This run uses the ASAP7 PDK with modified .lib files. The gates' delay, capacitance and power values were changed, so the results differ from those of the original ASAP7. The other PDK files (.lef, .gds, wire RC) are unchanged.

`src/rtl/base_rrgate_arb.sv`:
```
// base_rrgate_arb: packet-gated round-robin arbiter.
// Picks one of `ways` requester streams, holds it for a whole packet, and
// rotates priority to the requester after the winner at every end-of-packet.
//
// Handshake semantics (both sides): a beat moves on a rising clk edge exactly
// when valid and ready are both 1. A requester's valid does not wait for its
// ready. Ready may depend combinationally on valid (i_r follows o_r & o_v).
// Data and end-of-packet are only meaningful while valid is 1.
module base_rrgate_arb #(
  parameter int ways  = 4,
  parameter int width = 64
) (
  input  logic                     clk,
  input  logic                     reset,
  input  logic [ways-1:0]          i_v,
  output logic [ways-1:0]          i_r,
  input  logic [ways*width-1:0]    i_d,
  input  logic [ways-1:0]          i_e,
  input  logic [ways-1:0]          i_en,
  input  logic                     quiesce,
  output logic                     o_v,
  input  logic                     o_r,
  output logic [width-1:0]         o_d,
  output logic                     o_e,
  output logic [$clog2(ways)-1:0]  o_s,
  output logic                     o_idle,
  output logic                     o_dbg_state
);

  localparam int SW  = $clog2(ways);
  localparam int SWP = SW + 1;

  typedef enum logic {
    ST_IDLE = 1'b0,
    ST_LOCK = 1'b1
  } state_t;

  state_t          state_q, state_d;
  logic [SW-1:0]   owner_q, owner_d;
  logic [SW-1:0]   rr_ptr_q, rr_ptr_d;
  logic            idle_q, idle_d;

  logic [ways-1:0] elig;
  logic            any_elig;
  logic [SW-1:0]   rr_sel;
  logic            rr_found;
  logic [SWP-1:0]  idx_w;
  logic [SW-1:0]   sel;
  logic [SW-1:0]   ptr_next;
  logic            lock;
  logic            xfer;

  assign lock = (state_q == ST_LOCK);

  // Requesters allowed to open a new packet; quiesce blocks every start.
  assign elig     = quiesce ? '0 : (i_v & i_en);
  assign any_elig = |elig;

  // Round-robin search: first eligible index at or after rr_ptr, wrapping.
  always_comb begin
    rr_sel   = rr_ptr_q;
    rr_found = 1'b0;
    idx_w    = '0;
    for (int off = 0; off < ways; off++) begin
      idx_w = {1'b0, rr_ptr_q} + SWP'(off);
      if (idx_w >= SWP'(ways)) begin
        idx_w = idx_w - SWP'(ways);
      end
      if (!rr_found && elig[idx_w[SW-1:0]]) begin
        rr_found = 1'b1;
        rr_sel   = idx_w[SW-1:0];
      end
    end
  end

  // An open packet pins the selection to its owner; otherwise arbitrate.
  assign sel = lock ? owner_q : rr_sel;

  // Output beat is a straight mux of the selected requester.
  always_comb begin
    o_v = ~reset & i_v[sel] & (lock | any_elig);
    o_d = i_d[int'(sel)*width +: width];
    o_e = i_e[sel];
    o_s = sel;
  end

  assign xfer = o_v & o_r;

  // Only the selected requester ever sees ready.
  always_comb begin
    i_r = '0;
    for (int k = 0; k < ways; k++) begin
      if (SW'(k) == sel) begin
        i_r[k] = xfer;
      end
    end
  end

  // Priority moves to the requester after the one that just finished.
  assign ptr_next = (sel == SW'(ways - 1)) ? '0 : sel + 1'b1;

  // Next-state: open on a non-final beat, close on a final beat.
  always_comb begin
    state_d  = state_q;
    owner_d  = owner_q;
    rr_ptr_d = rr_ptr_q;
    idle_d   = idle_q;
    if (xfer) begin
      if (o_e) begin
        state_d  = ST_IDLE;
        idle_d   = 1'b1;
        rr_ptr_d = ptr_next;
      end else begin
        state_d  = ST_LOCK;
        idle_d   = 1'b0;
        owner_d  = sel;
      end
    end
  end

  // State registers; reset abandons any open packet.
  always_ff @(posedge clk) begin
    if (reset) begin
      state_q  <= ST_IDLE;
      owner_q  <= '0;
      rr_ptr_q <= '0;
      idle_q   <= 1'b1;
    end else begin
      state_q  <= state_d;
      owner_q  <= owner_d;
      rr_ptr_q <= rr_ptr_d;
      idle_q   <= idle_d;
    end
  end

  // While reset is held the block already reports idle.
  assign o_idle      = idle_q | reset;
  assign o_dbg_state = state_q;

endmodule

```
`config.mk`:
```
export PLATFORM = asap7
export DESIGN_NAME = base_rrgate_arb
export DESIGN_NICKNAME = d
export VERILOG_FILES = /design/src/rtl/base_rrgate_arb.sv
export SDC_FILE = /design/constraint.sdc
export NUM_CORES = 1
export LEC_CHECK = 0
export ABC_AREA = 1
export BC_NLDM_LIB_FILES = /design/modified/asap7sc7p5t_AO_RVT_FF_nldm_211120.lib /design/modified/asap7sc7p5t_INVBUF_RVT_FF_nldm_220122.lib /design/modified/asap7sc7p5t_OA_RVT_FF_nldm_211120.lib /design/modified/asap7sc7p5t_SIMPLE_RVT_FF_nldm_211120.lib /design/modified/asap7sc7p5t_SEQ_RVT_FF_nldm_220123.lib
export BUFFER_PORTS_ARGS = -buffer_cell BUFx4_ASAP7_75t_R
export CORE_MARGIN = 1.5
export CORE_UTILIZATION = 45
export CORNER = BC
export CTS_BUF_LIST = BUFx16f_ASAP7_75t_R
export DETAILED_ROUTE_END_ITERATION = 6
export PLACE_DENSITY = 0.9
export SYNTH_ARGS = -nofsm -noshare
export SYNTH_HDL_FRONTEND = slang
export SYNTH_SLANG_ARGS = --single-unit
```
`constraint.sdc`:
```
# times in ps, capacitances in fF
create_clock -name clk -period 655 [get_ports clk]
set_input_delay 131 -clock clk [delete_from_list [all_inputs] [get_ports clk]]
set_output_delay 131 -clock clk [all_outputs]
set_load 2 [all_outputs]
```
`asap7_excerpts/config.mk`:
```
# From asap7/config.mk (excerpt)
# The design's config.mk overrides what is set with ?=.
export DONT_USE_CELLS          = *x1p*_ASAP7* *xp*_ASAP7*
export DONT_USE_CELLS          += SDF* ICG*
export IO_PLACER_H             ?= M4
export IO_PLACER_V             ?= M5
export PLACE_DENSITY ?= 0.60
export MIN_ROUTING_LAYER       ?= M2
export MIN_CLK_ROUTING_LAYER   ?= M4
export MAX_ROUTING_LAYER       ?= M7
```
`asap7_excerpts/tech.lef`:
```
# From asap7/lef/asap7_tech_1x_201209.lef (excerpt)
LAYER M2
  TYPE ROUTING ;
  DIRECTION HORIZONTAL ;
  WIDTH 0.018 ;
  PITCH 0.045 0.036 ;
END M2
LAYER M3
  TYPE ROUTING ;
  DIRECTION VERTICAL ;
  PITCH 0.036 ;
  WIDTH 0.018 ;
END M3
LAYER M4
  TYPE ROUTING ;
  DIRECTION HORIZONTAL ;
  PITCH 0.048 ;
  WIDTH 0.024 ;
END M4
LAYER M5
  TYPE ROUTING ;
  DIRECTION VERTICAL ;
  PITCH 0.048 ;
  WIDTH 0.024 ;
END M5
LAYER M6
  TYPE ROUTING ;
  DIRECTION HORIZONTAL ;
  PITCH 0.064 ;
  WIDTH 0.032 ;
END M6
LAYER M7
  TYPE ROUTING ;
  DIRECTION VERTICAL ;
  PITCH 0.064 ;
  WIDTH 0.032 ;
  TYPE ROUTING ;
  DIRECTION VERTICAL ;
END M7
# From asap7/lef/asap7sc7p5t_28_R_1x_220121a.lef (excerpt)
SITE asap7sc7p5t
  CLASS CORE ;
  SIZE 0.054 BY 0.270 ;
END asap7sc7p5t
```
`asap7_excerpts/setRC.tcl`:
```
# From asap7/setRC.tcl (excerpt)
# kohm/um and fF/um, for estimates until the routed wires are extracted.
set_layer_rc -layer M2 -resistance 4.62311E-02 -capacitance 1.84542E-01
set_layer_rc -layer M3 -resistance 3.63251E-02 -capacitance 1.53955E-01
set_layer_rc -layer M4 -resistance 2.03083E-02 -capacitance 1.89434E-01
set_layer_rc -layer M5 -resistance 1.93005E-02 -capacitance 1.71593E-01
set_layer_rc -layer M6 -resistance 1.18619E-02 -capacitance 1.76146E-01
set_layer_rc -layer M7 -resistance 1.25311E-02 -capacitance 1.47030E-01
set_wire_rc -signal -resistance 3.23151E-02 -capacitance 1.73323E-01
set_wire_rc -clock -resistance 5.13971E-02 -capacitance 1.44549E-01
```
`asap7_excerpts/modified/cells.lib`:
```
/* modified .lib (not the original values) */
/* Excerpt of the modified library that the flow read. Cells: for some kinds of gate, the type with
   the most total area after synthesis (run 1). It also covers part of the worst setup path after
   synthesis (run 1). Delay tables are given for some arcs of that path, cut to the rows and columns
   near its slews and loads. Where several tables fit an arc's edges, the slowest sets its delay;
   tables that set no delay on this path are left out. Further tables are examples, with their first
   few index points only. Units and nominal conditions, the same in each file, are given once.
   Everything else is left out. */
/* /design/modified/asap7sc7p5t_AO_RVT_FF_nldm_211120.lib (modified) */
library (asap7sc7p5t_AO_RVT_FF_nldm_211120) {
  delay_model : table_lookup;
  capacitive_load_unit (1,ff);
  leakage_power_unit : "1pW";
  time_unit : "1ps";
  voltage_unit : "1V";
  nom_voltage : 0.77;
  lu_table_template (delay_template_7x7_x1) {
    variable_1 : input_net_transition;
    variable_2 : total_output_net_capacitance;
  }
  power_lut_template (power_template_7x7_x1) {
    variable_1 : input_transition_time;
    variable_2 : total_output_net_capacitance;
  }
  cell (AO21x1_ASAP7_75t_R) {
    area : 0.08748;
    leakage_power () {
      value : 179.613;
    }
    pin (Y) {
      direction : output;
      function : "(A1 * A2) + (B)";
      internal_power () {
        related_pin : "B";
        when : "(!A1 * !A2)";
        rise_power (power_template_7x7_x1) {
          index_1 ("5, 10, 20");
          index_2 ("0.72, 1.44, 2.88");
          values ( \
            "0.0747378, 0.0782538, 0.081303", \
            "0.0711492, 0.0740424, 0.0771984", \
            "0.069048, 0.0716706, 0.0750036" \
          );
        }
      }
    }
    pin (A1) {
      direction : input;
      capacitance : 0.514607;
    }
    pin (A2) {
      direction : input;
      capacitance : 0.526364;
    }
    pin (B) {
      direction : input;
      capacitance : 0.526604;
    }
  }
  cell (AOI21x1_ASAP7_75t_R) {
    area : 0.11664;
    pin (Y) {
      direction : output;
      function : "(!A1 * !B) + (!A2 * !B)";
      timing () {
        related_pin : "A1";
        timing_sense : negative_unate;
        timing_type : combinational;
        cell_fall (delay_template_7x7_x1) {
          index_1 ("10, 20");
          index_2 ("1.44, 2.88");
          values ( \
            "8.78623, 11.5668", \
            "11.0933, 14.3837" \
          );
        }
      }
    }
    pin (A1) {
      direction : input;
      capacitance : 1.02903;
    }
    pin (A2) {
      direction : input;
      capacitance : 0.904509;
    }
    pin (B) {
      direction : input;
      capacitance : 1.03054;
    }
  }
}
/* /design/modified/asap7sc7p5t_INVBUF_RVT_FF_nldm_220122.lib (modified) */
library (asap7sc7p5t_INVBUF_RVT_FF_nldm_211120) {
  lu_table_template (delay_template_7x7_x1) {
    variable_1 : input_net_transition;
    variable_2 : total_output_net_capacitance;
  }
  cell (BUFx6f_ASAP7_75t_R) {
    area : 0.1458;
    leakage_power () {
      value : 584.483;
    }
    pin (Y) {
      direction : output;
      function : "A";
      timing () {
        related_pin : "A";
        timing_sense : positive_unate;
        timing_type : combinational;
        cell_rise (delay_template_7x7_x1) {
          index_1 ("5, 10, 20, 40");
          index_2 ("2.88, 5.76, 11.52");
          values ( \
            "9.94984, 11.4617, 14.0761", \
            "11.3521, 12.8563, 15.448", \
            "13.6085, 15.1301, 17.733", \
            "16.6996, 18.2639, 20.932" \
          );
        }
      }
    }
    pin (A) {
      direction : input;
      capacitance : 1.53313;
    }
  }
  cell (INVx1_ASAP7_75t_R) {
    area : 0.04374;
    leakage_power () {
      value : 72.408;
    }
    pin (Y) {
      direction : output;
      function : "!A";
    }
    pin (A) {
      direction : input;
      capacitance : 0.670042;
    }
  }
  cell (INVx3_ASAP7_75t_R) {
    area : 0.0729;
    pin (Y) {
      direction : output;
      function : "!A";
      timing () {
        related_pin : "A";
        timing_sense : negative_unate;
        timing_type : combinational;
        cell_rise (delay_template_7x7_x1) {
          index_1 ("10, 20, 40");
          index_2 ("1.44, 2.88, 5.76");
          values ( \
            "5.30288, 6.95415, 9.55522", \
            "6.93385, 9.09189, 12.5039", \
            "9.18926, 12.1546, 16.746" \
          );
        }
      }
    }
    pin (A) {
      direction : input;
      capacitance : 1.92026;
    }
  }
}
/* /design/modified/asap7sc7p5t_OA_RVT_FF_nldm_211120.lib (modified) */
library (asap7sc7p5t_OA_RVT_FF_nldm_211120) {
  lu_table_template (delay_template_7x7_x1) {
    variable_1 : input_net_transition;
    variable_2 : total_output_net_capacitance;
  }
  cell (OAI21x1_ASAP7_75t_R) {
    area : 0.11664;
    leakage_power () {
      value : 163.003;
    }
    pin (Y) {
      direction : output;
      function : "(!A1 * !A2) + (!B)";
      timing () {
        related_pin : "A1";
        timing_sense : negative_unate;
        timing_type : combinational;
        cell_rise (delay_template_7x7_x1) {
          index_1 ("5, 10, 20");
          index_2 ("1.44, 2.88");
          values ( \
            "7.63203, 10.5976", \
            "8.81232, 11.787", \
            "11.1796, 14.366" \
          );
        }
      }
    }
    pin (A1) {
      direction : input;
      capacitance : 1.1029;
    }
    pin (A2) {
      direction : input;
      capacitance : 0.960239;
    }
    pin (B) {
      direction : input;
      capacitance : 1.22721;
    }
  }
}
/* /design/modified/asap7sc7p5t_SIMPLE_RVT_FF_nldm_211120.lib (modified) */
library (asap7sc7p5t_SIMPLE_RVT_FF_nldm_250407) {
  lu_table_template (delay_template_7x7) {
    variable_1 : input_net_transition;
    variable_2 : total_output_net_capacitance;
  }
  power_lut_template (power_template_7x7) {
    variable_1 : input_transition_time;
    variable_2 : total_output_net_capacitance;
  }
  cell (AND2x2_ASAP7_75t_R) {
    area : 0.08748;
    cell_leakage_power : 163.587;
    leakage_power () {
      value : 163.587;
    }
    pin (Y) {
      direction : output;
      function : "(A * B)";
      timing () {
        related_pin : "A";
        timing_sense : positive_unate;
        timing_type : combinational;
        cell_rise (delay_template_7x7) {
          index_1 ("5, 10, 20");
          index_2 ("1.44, 2.88, 5.76");
          values ( \
            "12.1676, 14.2511, 17.8451", \
            "12.9798, 15.0613, 18.6505", \
            "14.4292, 16.5217, 20.1216" \
          );
        }
      }
      internal_power () {
        related_pin : "B";
        rise_power (power_template_7x7) {
          index_1 ("5, 10, 20");
          index_2 ("1.44, 2.88, 5.76");
          values ( \
            "0.410007, 0.423698, 0.436876", \
            "0.403807, 0.415775, 0.430286", \
            "0.396005, 0.403407, 0.418951" \
          );
        }
      }
    }
    pin (A) {
      direction : input;
      capacitance : 0.644701;
    }
    pin (B) {
      direction : input;
      capacitance : 0.657793;
    }
  }
  cell (NAND2x1_ASAP7_75t_R) {
    area : 0.08748;
    cell_leakage_power : 132.901;
    leakage_power () {
      value : 132.901;
    }
    pin (Y) {
      direction : output;
      function : "(!A) + (!B)";
    }
    pin (A) {
      direction : input;
      capacitance : 0.960292;
    }
    pin (B) {
      direction : input;
      capacitance : 0.961689;
    }
  }
  cell (NAND2x2_ASAP7_75t_R) {
    area : 0.1458;
    pin (Y) {
      direction : output;
      function : "(!A) + (!B)";
      timing () {
        related_pin : "B";
        timing_sense : negative_unate;
        timing_type : combinational;
        cell_fall (delay_template_7x7) {
          index_1 ("40, 80");
          index_2 ("1.44, 2.88, 5.76");
          values ( \
            "8.157, 11.0631, 15.6463", \
            "9.47663, 13.2503, 19.4008" \
          );
        }
      }
    }
    pin (A) {
      direction : input;
      capacitance : 1.86819;
    }
    pin (B) {
      direction : input;
      capacitance : 1.97737;
    }
  }
  cell (NOR2x1_ASAP7_75t_R) {
    area : 0.08748;
    cell_leakage_power : 93.122;
    leakage_power () {
      value : 93.122;
    }
    pin (Y) {
      direction : output;
      function : "(!A * !B)";
      internal_power () {
        related_pin : "B";
        rise_power (power_template_7x7) {
          index_1 ("5, 10, 20");
          index_2 ("0.72, 1.44");
          values ( \
            "0.419599, 0.429296", \
            "0.408818, 0.41686", \
            "0.406913, 0.410993" \
          );
        }
      }
    }
    pin (A) {
      direction : input;
      capacitance : 0.893341;
    }
    pin (B) {
      direction : input;
      capacitance : 0.905436;
    }
  }
  cell (NOR3x1_ASAP7_75t_R) {
    area : 0.16038;
    pin (Y) {
      direction : output;
      function : "(!A * !B * !C)";
      timing () {
        related_pin : "C";
        timing_sense : negative_unate;
        timing_type : combinational;
        cell_fall (delay_template_7x7) {
          index_1 ("10, 20, 40");
          index_2 ("0.72, 1.44");
          values ( \
            "9.312, 10.9137", \
            "11.8272, 13.5465", \
            "15.4866, 17.671" \
          );
        }
      }
    }
    pin (A) {
      direction : input;
      capacitance : 1.17689;
    }
    pin (B) {
      direction : input;
      capacitance : 1.14512;
    }
    pin (C) {
      direction : input;
      capacitance : 1.1129;
    }
  }
  cell (OR3x1_ASAP7_75t_R) {
    area : 0.08748;
    cell_leakage_power : 128.14;
    leakage_power () {
      value : 128.14;
    }
    pin (Y) {
      direction : output;
      function : "(A) + (B) + (C)";
      timing () {
        related_pin : "A";
        timing_sense : positive_unate;
        timing_type : combinational;
        cell_rise (delay_template_7x7) {
          index_1 ("5, 10, 20");
          index_2 ("0.72, 1.44");
          values ( \
            "10.9841, 13.2727", \
            "12.5314, 14.8229", \
            "14.645, 16.9695" \
          );
        }
      }
    }
    pin (A) {
      direction : input;
      capacitance : 0.62101;
    }
    pin (B) {
      direction : input;
      capacitance : 0.582528;
    }
    pin (C) {
      direction : input;
      capacitance : 0.613955;
    }
  }
  cell (XOR2x1_ASAP7_75t_R) {
    area : 0.17496;
    cell_leakage_power : 367.3;
    leakage_power () {
      value : 367.3;
    }
    pin (Y) {
      direction : output;
      function : "(A * !B) + (!A * B)";
      timing () {
        related_pin : "A";
        timing_sense : positive_unate;
        timing_type : combinational;
        when : "!B";
        cell_fall (delay_template_7x7) {
          index_1 ("5, 10, 20, 40");
          index_2 ("0.72, 1.44");
          values ( \
            "11.9338, 12.9941", \
            "12.7666, 13.8236", \
            "14.4153, 15.4666", \
            "16.9822, 18.0804" \
          );
        }
      }
    }
    pin (A) {
      direction : input;
      capacitance : 1.78547;
    }
    pin (B) {
      direction : input;
      capacitance : 1.78177;
    }
  }
}
/* /design/modified/asap7sc7p5t_SEQ_RVT_FF_nldm_220123.lib (modified) */
library (asap7sc7p5t_SEQ_RVT_FF_nldm_220123) {
  lu_table_template (delay_template_7x7) {
    variable_1 : input_net_transition;
    variable_2 : total_output_net_capacitance;
  }
  cell (DFFHQNx1_ASAP7_75t_R) {
    area : 0.2916;
    leakage_power () {
      value : 215.498;
    }
    pin (QN) {
      direction : output;
      function : "IQN";
      timing () {
        related_pin : "CLK";
        timing_sense : non_unate;
        timing_type : rising_edge;
        cell_rise (delay_template_7x7) {
          index_1 ("5, 10, 20");
          index_2 ("0.72, 1.44, 2.88");
          values ( \
            "25.3162, 27.8147, 31.8997", \
            "26.4959, 28.9645, 33.0541", \
            "28.4188, 30.9188, 35.003" \
          );
        }
      }
    }
    pin (CLK) {
      direction : input;
      capacitance : 0.621192;
    }
    pin (D) {
      direction : input;
      capacitance : 0.739406;
    }
    ff (IQN,IQNN) {
      clocked_on : "CLK";
      next_state : "!D";
    }
  }
}
```
(results with the modified .lib)
==> Yosys cells after proc, flatten, opt, wreduce, memory -nomap -nowiden <==
Index checks and enable logic that the tools add are counted.
W data, S select, Z words.
{ "word_totals": {"reg_bits": 6, "latch_bits": 0, "mem_bits_rw": 0, "mem_bits_ro": 0, "in_bits": 272, "word_cells": 76, "n_memories": 0} }
{ "op_classes": {"add_sub_neg": 8, "multipliers": 0, "div_mod_pow": 0, "magnitude_cmp": 9, "n_eq_ne": 4, "shift": 1, "muxes": 32, "bitwise_logic": 8, "n_reduce_logical": 10} }
{ "ops": {"columns": ["operator", "n"], "rows": [
  ["$shiftx A256 B9 Y64", 1],
  ["$mux W2", 10],
  ["$lt A2 B3 Y1 const B", 5],
  ["$mux W1", 15],
  ["$bmux W1 S2", 6],
  ["$ge A3 B3 Y1 const B", 3],
  ["$sub A2 B1 Y2 const B", 4],
  ["$add A2 B2 Y3 const B", 2],
  ["$and A4 B4 Y4", 1],
  ["$eq A2 B2 Y1 const A", 2],
  ["$mux W4", 1],
  ["$reduce_and A2 Y1", 2],
  ["$reduce_or A4 Y1", 1],
  ["$add A2 B1 Y3 const B", 1],
  ["$and A1 B1 Y1", 3],
  ["$ge A2 B3 Y1 const B", 1],
  ["$logic_and A1 B1 Y1", 3],
  ["$logic_not A1 Y1", 3],
  ["$add A2 B1 Y2 const B", 1],
  ["$eq A1 B2 Y1 const A", 1],
  ["$eq A2 B2 Y1 const B", 1],
  ["$logic_not A2 Y1", 1],
  ["$not A1 Y1", 2],
  ["$or A1 B1 Y1", 2]
]} }

==> Logic depth before layout (Yosys ltp) <==
Gate-level depths: netlist (run 1).
{ "depth": {"depth_word": 21, "mapped_depth": 16, "ltp_nobuf": 15} }

==> Least setup slack after synthesis (run 1) <==
No wires, ideal clock.
{ "synth_timing": {"path_kind": "input -> output", "from": "input port quiesce", "to": "output port o_d[28]", "t_arrival_ps": 323.8, "t_required_ps": 524.0, "setup_slack_ps": 200.2, "path_stages": 14, "cell_sequence": "BUFx4f > OAI21x1 > AOI21x1 > NOR2x1 > NOR3x1 > NOR2x1 > NOR2x2 > XOR2x1 > OAI21x1 > NAND2x2 > INVx3 > BUFx6f > BUFx6f > AO221x2"} }
{ "synth_between": {"elab_chain_cells": 15, "elab_cells_between_ends": 24} }
{ "synth_rtl": {"columns": ["item", "line", "text"], "rows": [
  ["start: declaration", "20", "input logic quiesce,"],
  ["$mux W4 *", "56", "assign elig = quiesce ? '0 : (i_v & i_en);"],
  ["$bmux W1 S2", "69", "if (!rr_found && elig[idx_w[SW-1:0]]) begin"],
  ["$mux W1 (implied by the code)", "69", null],
  ["$mux W1", "69", null],
  ["$logic_not A1 Y1", "69", null],
  ["$logic_and A1 B1 Y1", "69", null],
  ["$mux W1", "69", null],
  ["$logic_not A1 Y1", "69", null],
  ["$logic_and A1 B1 Y1", "69", null],
  ["$mux W1", "69", null],
  ["$logic_not A1 Y1", "69", null],
  ["$logic_and A1 B1 Y1", "69", null],
  ["$mux W2 *", "69", null],
  ["$mux W2 *", "77", "assign sel = lock ? owner_q : rr_sel;"],
  ["$shiftx A256 B9 Y64 *", "82", "o_d = i_d[int'(sel)*width +: width];"],
  ["end: declaration", "23", "output logic [width-1:0] o_d,"]
]} }
Every way passes the cells marked *; elsewhere a longest branch is shown, timed or not. The select of a mux whose other input is x is not followed.

==> Final worst setup path (run 1) <==
{ "layout_timing": {"from": "input port i_v[2]", "to": "output port o_d[30]"} }
{ "layout_between": {"elab_chain_cells": 16, "elab_cells_between_ends": 25} }
{ "layout_rtl": {"columns": ["item", "line", "text"], "rows": [
  ["start: declaration", "15", "input logic [ways-1:0] i_v,"],
  ["$and A4 B4 Y4 *", "56", null],
  ["$mux W4 *", "56", null],
  ["$bmux W1 S2", "69", null],
  ["$mux W1 (implied by the code)", "69", null],
  ["$mux W1", "69", null],
  ["$logic_not A1 Y1", "69", null],
  ["$logic_and A1 B1 Y1", "69", null],
  ["$mux W1", "69", null],
  ["$logic_not A1 Y1", "69", null],
  ["$logic_and A1 B1 Y1", "69", null],
  ["$mux W1", "69", null],
  ["$logic_not A1 Y1", "69", null],
  ["$logic_and A1 B1 Y1", "69", null],
  ["$mux W2 *", "69", null],
  ["$mux W2 *", "77", null],
  ["$shiftx A256 B9 Y64 *", "82", null]
]} }
Marked as above.

==> The excerpt's cells in the synthesized netlist (run 1) <==
{ "synth_cell_usage": {"columns": ["cell", "n", "area_um2"], "rows": [
  ["NOR2x1", 88, 7.698],
  ["AND2x2", 59, 5.161],
  ["AO21x1", 58, 5.074],
  ["INVx1", 80, 3.499],
  ["OAI21x1", 30, 3.499],
  ["NAND2x1", 26, 2.274],
  ["AOI21x1", 17, 1.983],
  ["BUFx6f", 13, 1.895],
  ["DFFHQNx1", 6, 1.750],
  ["NOR3x1", 9, 1.443],
  ["NAND2x2", 4, 0.583],
  ["XOR2x1", 3, 0.525],
  ["INVx3", 3, 0.219],
  ["OR3x1", 1, 0.087],
  ["types not in the excerpt (14)", 107, 14.493],
  ["total", 504, 50.184]
]} }

==> Worst setup path after synthesis (run 1), arc by arc <==
No wires, ideal clock.
{ "synth_launch": {"path_kind": "input -> output", "input_arrival_ps": 131.0} }
{ "synth_arcs": {"columns": ["cell", "arc", "edge_in_out", "in_slew_ps", "output_load_fF", "arc_delay_ps", "t_out_ps"], "rows": [
  ["BUFx4f", "A->Y", "fall->fall", 0.0, 9.77, 14.2, 145.2],
  ["OAI21x1", "A1->Y", "fall->rise", 13.7, 2.70, 12.4, 157.6],
  ["AOI21x1", "A1->Y", "rise->fall", 17.9, 2.00, 11.8, 169.4],
  ["NOR2x1", "B->Y", "fall->rise", 15.1, 4.07, 15.3, 184.7],
  ["NOR3x1", "C->Y", "rise->fall", 23.6, 0.89, 12.9, 197.6],
  ["NOR2x1", "A->Y", "fall->rise", 13.8, 1.83, 10.1, 207.7],
  ["NOR2x2", "B->Y", "rise->fall", 12.6, 2.82, 8.2, 215.9],
  ["XOR2x1", "A->Y", "fall->fall", 11.0, 0.96, 13.3, 229.2],
  ["OAI21x1", "A2->Y", "fall->rise", 7.5, 9.44, 24.4, 253.6],
  ["NAND2x2", "B->Y", "rise->fall", 48.3, 3.72, 12.9, 266.5],
  ["INVx3", "A->Y", "fall->rise", 17.5, 2.99, 8.7, 275.2],
  ["BUFx6f", "A->Y", "rise->rise", 10.4, 6.30, 13.2, 288.4],
  ["BUFx6f", "A->Y", "rise->rise", 8.6, 4.04, 11.6, 300.0],
  ["AO221x2", "A2->Y", "rise->rise", 6.6, 2.00, 23.9, 323.8]
]} }
{ "synth_path_end": {"t_arrival_ps": 323.8, "t_required_ps": 524.0, "setup_slack_ps": 200.2} }

(results with the modified .lib)
==> impl_metrics.yaml, run 1 <==
floorplanning:
  die_h_um: 13.6
  pin_count: 346
  dieArea_um2: 184
  die_width_um: 13.6
  start_util_pct: 46.5
  num_rows: 38
  core_area_um2: 108
pwr:
  pwr-share-seq_pct: 1.7
  p_leak_uw: 0.114
  pwr-share-comb_pct: 94.3
  p_per_area_mw_per_mm2: 12900
  internal-power_uw: 509
  switching_share_pct: 53.5
  ir_drop_uv: 5680
  netSwitchingPower_uw: 587
  p_clk_share_pct: 3.9
critical_path:
  crit_required_ps: 524
  cp-startpoint: "i_v[2]"
  cp.arrival_ps: 431
  rrSetupSlack_ps: 292
  r2r_start: "rr_ptr_q[0]"
  path_max_fanout: 60
  worst_setup_path_end_kind: "output pin"
  critPathLaunchType: "input pin"
  r2r_cells: 13
  endpoint: "o_d[30]"
  r2r_end: "rr_ptr_q[1]"
  critical_path_class: "in -> out"
timing:
  hold_violations: 0
  setup_viol: 0
  slew_headroom_pct: 62.5
  rsz0062_at_grt: "false"
  max_freq_mhz: 1780
  slew_viol_final: 0
  clock_skew_ps: 1.20
  worst_pin_slew_ps: 120
  hold_ws_ps: 26.8
  min_period_ps: 562
  tns_ps: 0
  period_share_pct: 85.8
routing:
  wl_m3_mm: 1.04
  num_vias: 6184
  drt-wirelength-per-cell_um: 2.78
  viasPerCell: 6.89
  wl_m2_um: 687
  drc: 0
  antenna_left: 0
  drt_wl_total_mm: 2.50
  drt_first_pass_iters: 4
  route.m4.wl_um: 492
  drt-initial-drc-count: 170
clock_tree:
  worstSkewPairLatency_ps: 25
  root_buffer: "BUFx16f"
  cts.clk_slew.worst_paths_ps: 5
  cts-htree-levels: 1
  numClockSinks: 6
  hold_buffers: 0
  clock_path_buffers: 2
  cts_setup_buffers: 0
  cts_tree: "done"
  ctsResizeCount: 0
  numCtsBuffers: 3
grt:
  grt_pass1_wl_mm: 3.49
  grt_max_degree: 65
  grt_usage_pct: 15.4
  overflow: 0
  grt_pass1_vias: 5726
placement:
  portBuffers: 345
  dp_hpwl_mm: 2.15
  placedCellCount: 894
  gp_congestion: 0.581
layout:
  layout_common_cells: "BUFx4, NOR2x1, INVx1"
  antennaDiodeCount: 0
  fillers: 590
  nets: 1095
  layout_commonest_cell: "BUFx4"
  final_cells: 897
  area_delta_synth_final_pct: 69.7
  drive_gt1_share_pct: 55.7
logic_synthesis:
  synth-seq-cells: 6
  yosysUniqueCellTypes: 28
  synth_nets: 776
  synth-async-reset-ratio_pct: 0
  synth_top_area_share_pct: 15.3
  synthesis.area_um2: 50.2
  synth_area_leaders: "NOR2x1, AND2x2, AO21x1"
  syn_inst: 504
  synth_ff_type: "DFFHQNx1"
  yosysSeqAreaShare_pct: 3.49
  yosysTopAreaCell: "NOR2x1"
  syn_avg_cell_area_um2: 0.0996
  yosys_warnings: 1
worst_hold_path:
  holdPathStages: 1
  min_path_type: "reg -> reg"
run_status:
  status: "finished clean"
run:
  maxCapViolations: 0
registers in the layout (all words and copies together) (netlist names):
name	count
owner_q	2
rr_ptr_q	2
idle_q	1
o_dbg_state	1
power groups by stage:
stage                     Combinational, µW  Sequential, µW  Clock [µW]
after floorplan                         692            15.6           0
after global placement                 1020            19.1           0
after detailed placement               1030            19.3           0
after CTS                              1030            19.1        43.0
after global routing                   1070            19.3        44.1
final                                  1030            19.1        42.9
worst min-delay path by stage:
stage	start	endpoint	slack (ps)
after global placement	idle_q	idle_q	27
final	idle_q	idle_q	27
after detailed placement	idle_q	idle_q	27
after global routing	idle_q	idle_q	29
after CTS	idle_q	idle_q	27
after floorplan	idle_q	idle_q	26
metrics by stage:
stage	util (%)	cell area [µm²]	power, µW	setup WS [ps]
floorplan	-	50.2	708	200
global placement	77.9	84.2	1040	101
detailed placement	77.9	84.2	1050	93.1
CTS	78.8	85.2	1100	92.5
global route	78.8	85.2	1140	80.7
finish	78.8	85.2	1100	93.0
cells by family (layout without fill, tap and decap cells):
logic type | Yosys count | in the layout | synth area share [%]
buffers and inverters | 123 | 440 | 15.6
and+or+nand+nor | 193 | 193 | 36.5
AOI/OAI and AO/OA | 178 | 178 | 43.1
DFF | 6 | 6 | 3.49
xor gates and xnor gates | 4 | 4 | 1.37
layer usage:
layer / track usage, % / share of wire (%) / vias up
M7: 0 / 0 / -
M6: 0 / 0 / 0
M5: 8.11 / 11 / 0
M4: 11.1 / 20 / 224
M3: 29.0 / 42 / 610
M2: 28.2 / 28 / 3013
M1: - / - / 2337
synth_stat cells (4+ instances only):
master / number
AOI22x1: 16
NAND2x2: 4
OAI21x1: 30
AO221x2: 29
BUFx6f: 13
AO21x1: 58
INVx1: 80
BUFx2: 18
AND2x2: 59
NOR2x1: 88
AOI21x1: 17
NAND2x1: 26
NOR3x1: 9
DFFHQNx1: 6
AO221x1: 27
worst max-delay path, cell delays in order:
cell	delay, ps
BUFx4	16
NAND2x1	13
OAI21x1	11
AOI21x1	17
NOR2x2	12
NOR2x2	9
OAI21x1	9
XOR2x1	14
OAI21x1	13
INVx3	8
BUFx3	36
NAND2x2	46
INVx1	41
AOI22x1	21
NAND2x1	8
BUFx4	18
final cells by class:
class	instances	area (µm²)	share of cell area (%)
well taps	76	2.22	2.60
flip-flops and latches	6	1.75	2.05
clock buffers	3	0.962	1.13
inverters	87	3.98	4.67
repair buffers	350	35.6	41.9
multi-input cells	375	40.6	47.7
(Power assumes the default switching activity.)
==> inputs of run 2 (changes only) <==
--- a/config.mk
+++ b/config.mk
@@ -9,11 +9,11 @@
 export BC_NLDM_LIB_FILES = /design/modified/asap7sc7p5t_AO_RVT_FF_nldm_211120.lib /design/modified/asap7sc7p5t_INVBUF_RVT_FF_nldm_220122.lib /design/modified/asap7sc7p5t_OA_RVT_FF_nldm_211120.lib /design/modified/asap7sc7p5t_SIMPLE_RVT_FF_nldm_211120.lib /design/modified/asap7sc7p5t_SEQ_RVT_FF_nldm_220123.lib
 export BUFFER_PORTS_ARGS = -buffer_cell BUFx4_ASAP7_75t_R
 export CORE_MARGIN = 1.5
-export CORE_UTILIZATION = 45
+export CORE_UTILIZATION = 41
 export CORNER = BC
 export CTS_BUF_LIST = BUFx16f_ASAP7_75t_R
 export DETAILED_ROUTE_END_ITERATION = 6
-export PLACE_DENSITY = 0.9
+export PLACE_DENSITY = 0.84
 export SYNTH_ARGS = -nofsm -noshare
 export SYNTH_HDL_FRONTEND = slang
 export SYNTH_SLANG_ARGS = --single-unit
==> constraint.sdc (replaced) <==
# times in ps, capacitances in fF
create_clock -name clk -period 640 [get_ports clk]
set_input_delay 128 -clock clk [delete_from_list [all_inputs] [get_ports clk]]
set_output_delay 128 -clock clk [all_outputs]
set_load 2 [all_outputs]
(results with the modified .lib)
==> impl_metrics.yaml, run 2 (synthesized netlist as in run 1, its figures left out) <==
pwr:
  p_leak_uw: 0.114
  power_uw: 1120
  ir_drop_uv: 6880
  p_per_area_mw_per_mm2: 13100
floorplanning:
  die_width_um: 14.1
  die_h_um: 14.1
  pin_count: 346
  dieArea_um2: 198
  start_util_pct: 42.2
  num_rows: 40
  core_area_um2: 119
timing:
  slew_headroom_pct: 48.6
  clock_skew_ps: 0.763
  tns_ps: 0
  slew_viol_final: 0
  worst_pin_slew_ps: 164
  max_freq_mhz: 1770
  min_period_ps: 565
  rsz0062_at_grt: "false"
  setup_viol: 0
  hold_violations: 0
  period_share_pct: 88.2
grt:
  grt_util_m2_pct: 26.7
  grt_usage_pct: 14.1
  m3_usage_pct: 25.9
  grt_max_degree: 65
  overflow: 0
  grt_pass1_vias: 5693
  grt_pass1_wl_mm: 3.46
  busiest_layer: "M2"
  use_m4_pct: 9.44
clock_tree:
  numClockSinks: 6
  worstSkewPairLatency_ps: 24
  ctsResizeCount: 0
  cts.clk_slew.worst_paths_ps: 5
  root_buffer: "BUFx16f"
  clock_path_buffers: 2
  numCtsBuffers: 3
  cts_tree: "done"
  hold_buffers: 0
  cts-htree-levels: 1
  cts_setup_buffers: 0
critical_path:
  cp.arrival_ps: 437
  worst_setup_path_end_kind: "output pin"
  critical_path_class: "in -> out"
  path_common_cell: "OAI21x1"
  critPathLaunchType: "input pin"
  slowest_delay_ps: 55
  cp_cell_sequence: "BUFx4 -> NAND2x1 -> OAI21x1 -> AOI21x1 -> NOR2x2 -> NOR2x2 -> OAI21x1 -> XOR2x1 -> OAI21x1 -> INVx3 -> NAND2x2 -> BUFx6f -> NOR2x1 -> AO221x1 -> BUFx4"
  path_max_fanout: 61
  crit_required_ps: 512
  cp_slowest_cell: "NAND2x2"
run_status:
  status: "finished clean"
layout:
  layout_commonest_cell: "BUFx4"
  nets: 1094
  top_regs: "owner_q x2, rr_ptr_q x2"
  drive_gt1_share_pct: 55.6
  area_delta_synth_final_pct: 69.9
  antennaDiodeCount: 0
  layout_common_cells: "BUFx4, NOR2x1, INVx1"
  final_cell_area_um2: 85.2
routing:
  drt-initial-drc-count: 132
  drc: 0
  viasPerCell: 6.81
  antenna_left: 0
  drt_wl_total_mm: 2.44
  drt_first_pass_iters: 4
  drt-wirelength-per-cell_um: 2.71
  num_vias: 6129
placement:
  portBuffers: 345
  gp_congestion: 0.575
  dp_hpwl_mm: 2.10
  dpl-instance-area_um2: 84.3
run:
  maxCapViolations: 0
worst_hold_path:
  min_path_type: "reg -> reg"
-- run 2: cell count changes in the layout (fill, tap and decap cells not counted) --
cell,previous run,this run
BUFx3,5,3
BUFx6f,0,1
-- run 2: critical path: cells and delay by family --
| family | cells | cell delay [ps] |
|---|---|---|
| buffers and inverters | 4 | 89 |
| AND/OR/NAND/NOR | 5 | 99 |
| AO/OA/AOI/OAI | 5 | 72 |
| XOR/XNOR | 1 | 14 |
-- run 2: routing by layer --
layer  wire length (µm)  vias up
M7                    0        -
M6                    0        0
M5                  273        2
M4                  449      228
M3                 1010      582
M2                  705     2983
M1                    -     2334
-- run 2: final timing paths --
check / start / end / slack (ps) / cells after the start
setup / recovery: i_v[2] / o_d[8] / 75 / 15
hold / removal: idle_q / idle_q / 27 / 1
setup reg to reg: rr_ptr_q[0] / rr_ptr_q[1] / 281 / 12
hold reg to reg: idle_q / idle_q / 27 / 1
-- run 2: power by group --
part / total [µW] / internal (µW) / leakage (µW) / switching, µW
Sequential: 19.4 / 14.0 / 0.00136 / 5.42
Combinational: 1050 / 475 / 0.111 / 578
Clock: 43.5 / 33.2 / 0.00219 / 10.3
-- run 2: cell type report --
type / instances / area, µm²
tap: 80 / 2.33
multi-input combinational: 375 / 40.6
fill: 681 / 33.7
inverter: 87 / 3.98
clock buffer: 3 / 0.962
timing repair buffer: 349 / 35.6
sequential: 6 / 1.75
-- run 2: through the flow --
step	cells	utilization, %	setup slack [ps]	hold WS, ps
6_report	900	71.7	75.3	27.1
5_1_grt	900	71.7	66.6	28.0
4_1_cts	900	71.7	88.2	27.3
3_5_place_dp	897	70.8	88.1	27.1
3_3_place_gp	897	70.8	91.4	26.5
2_1_floorplan	504	-	191	25.9
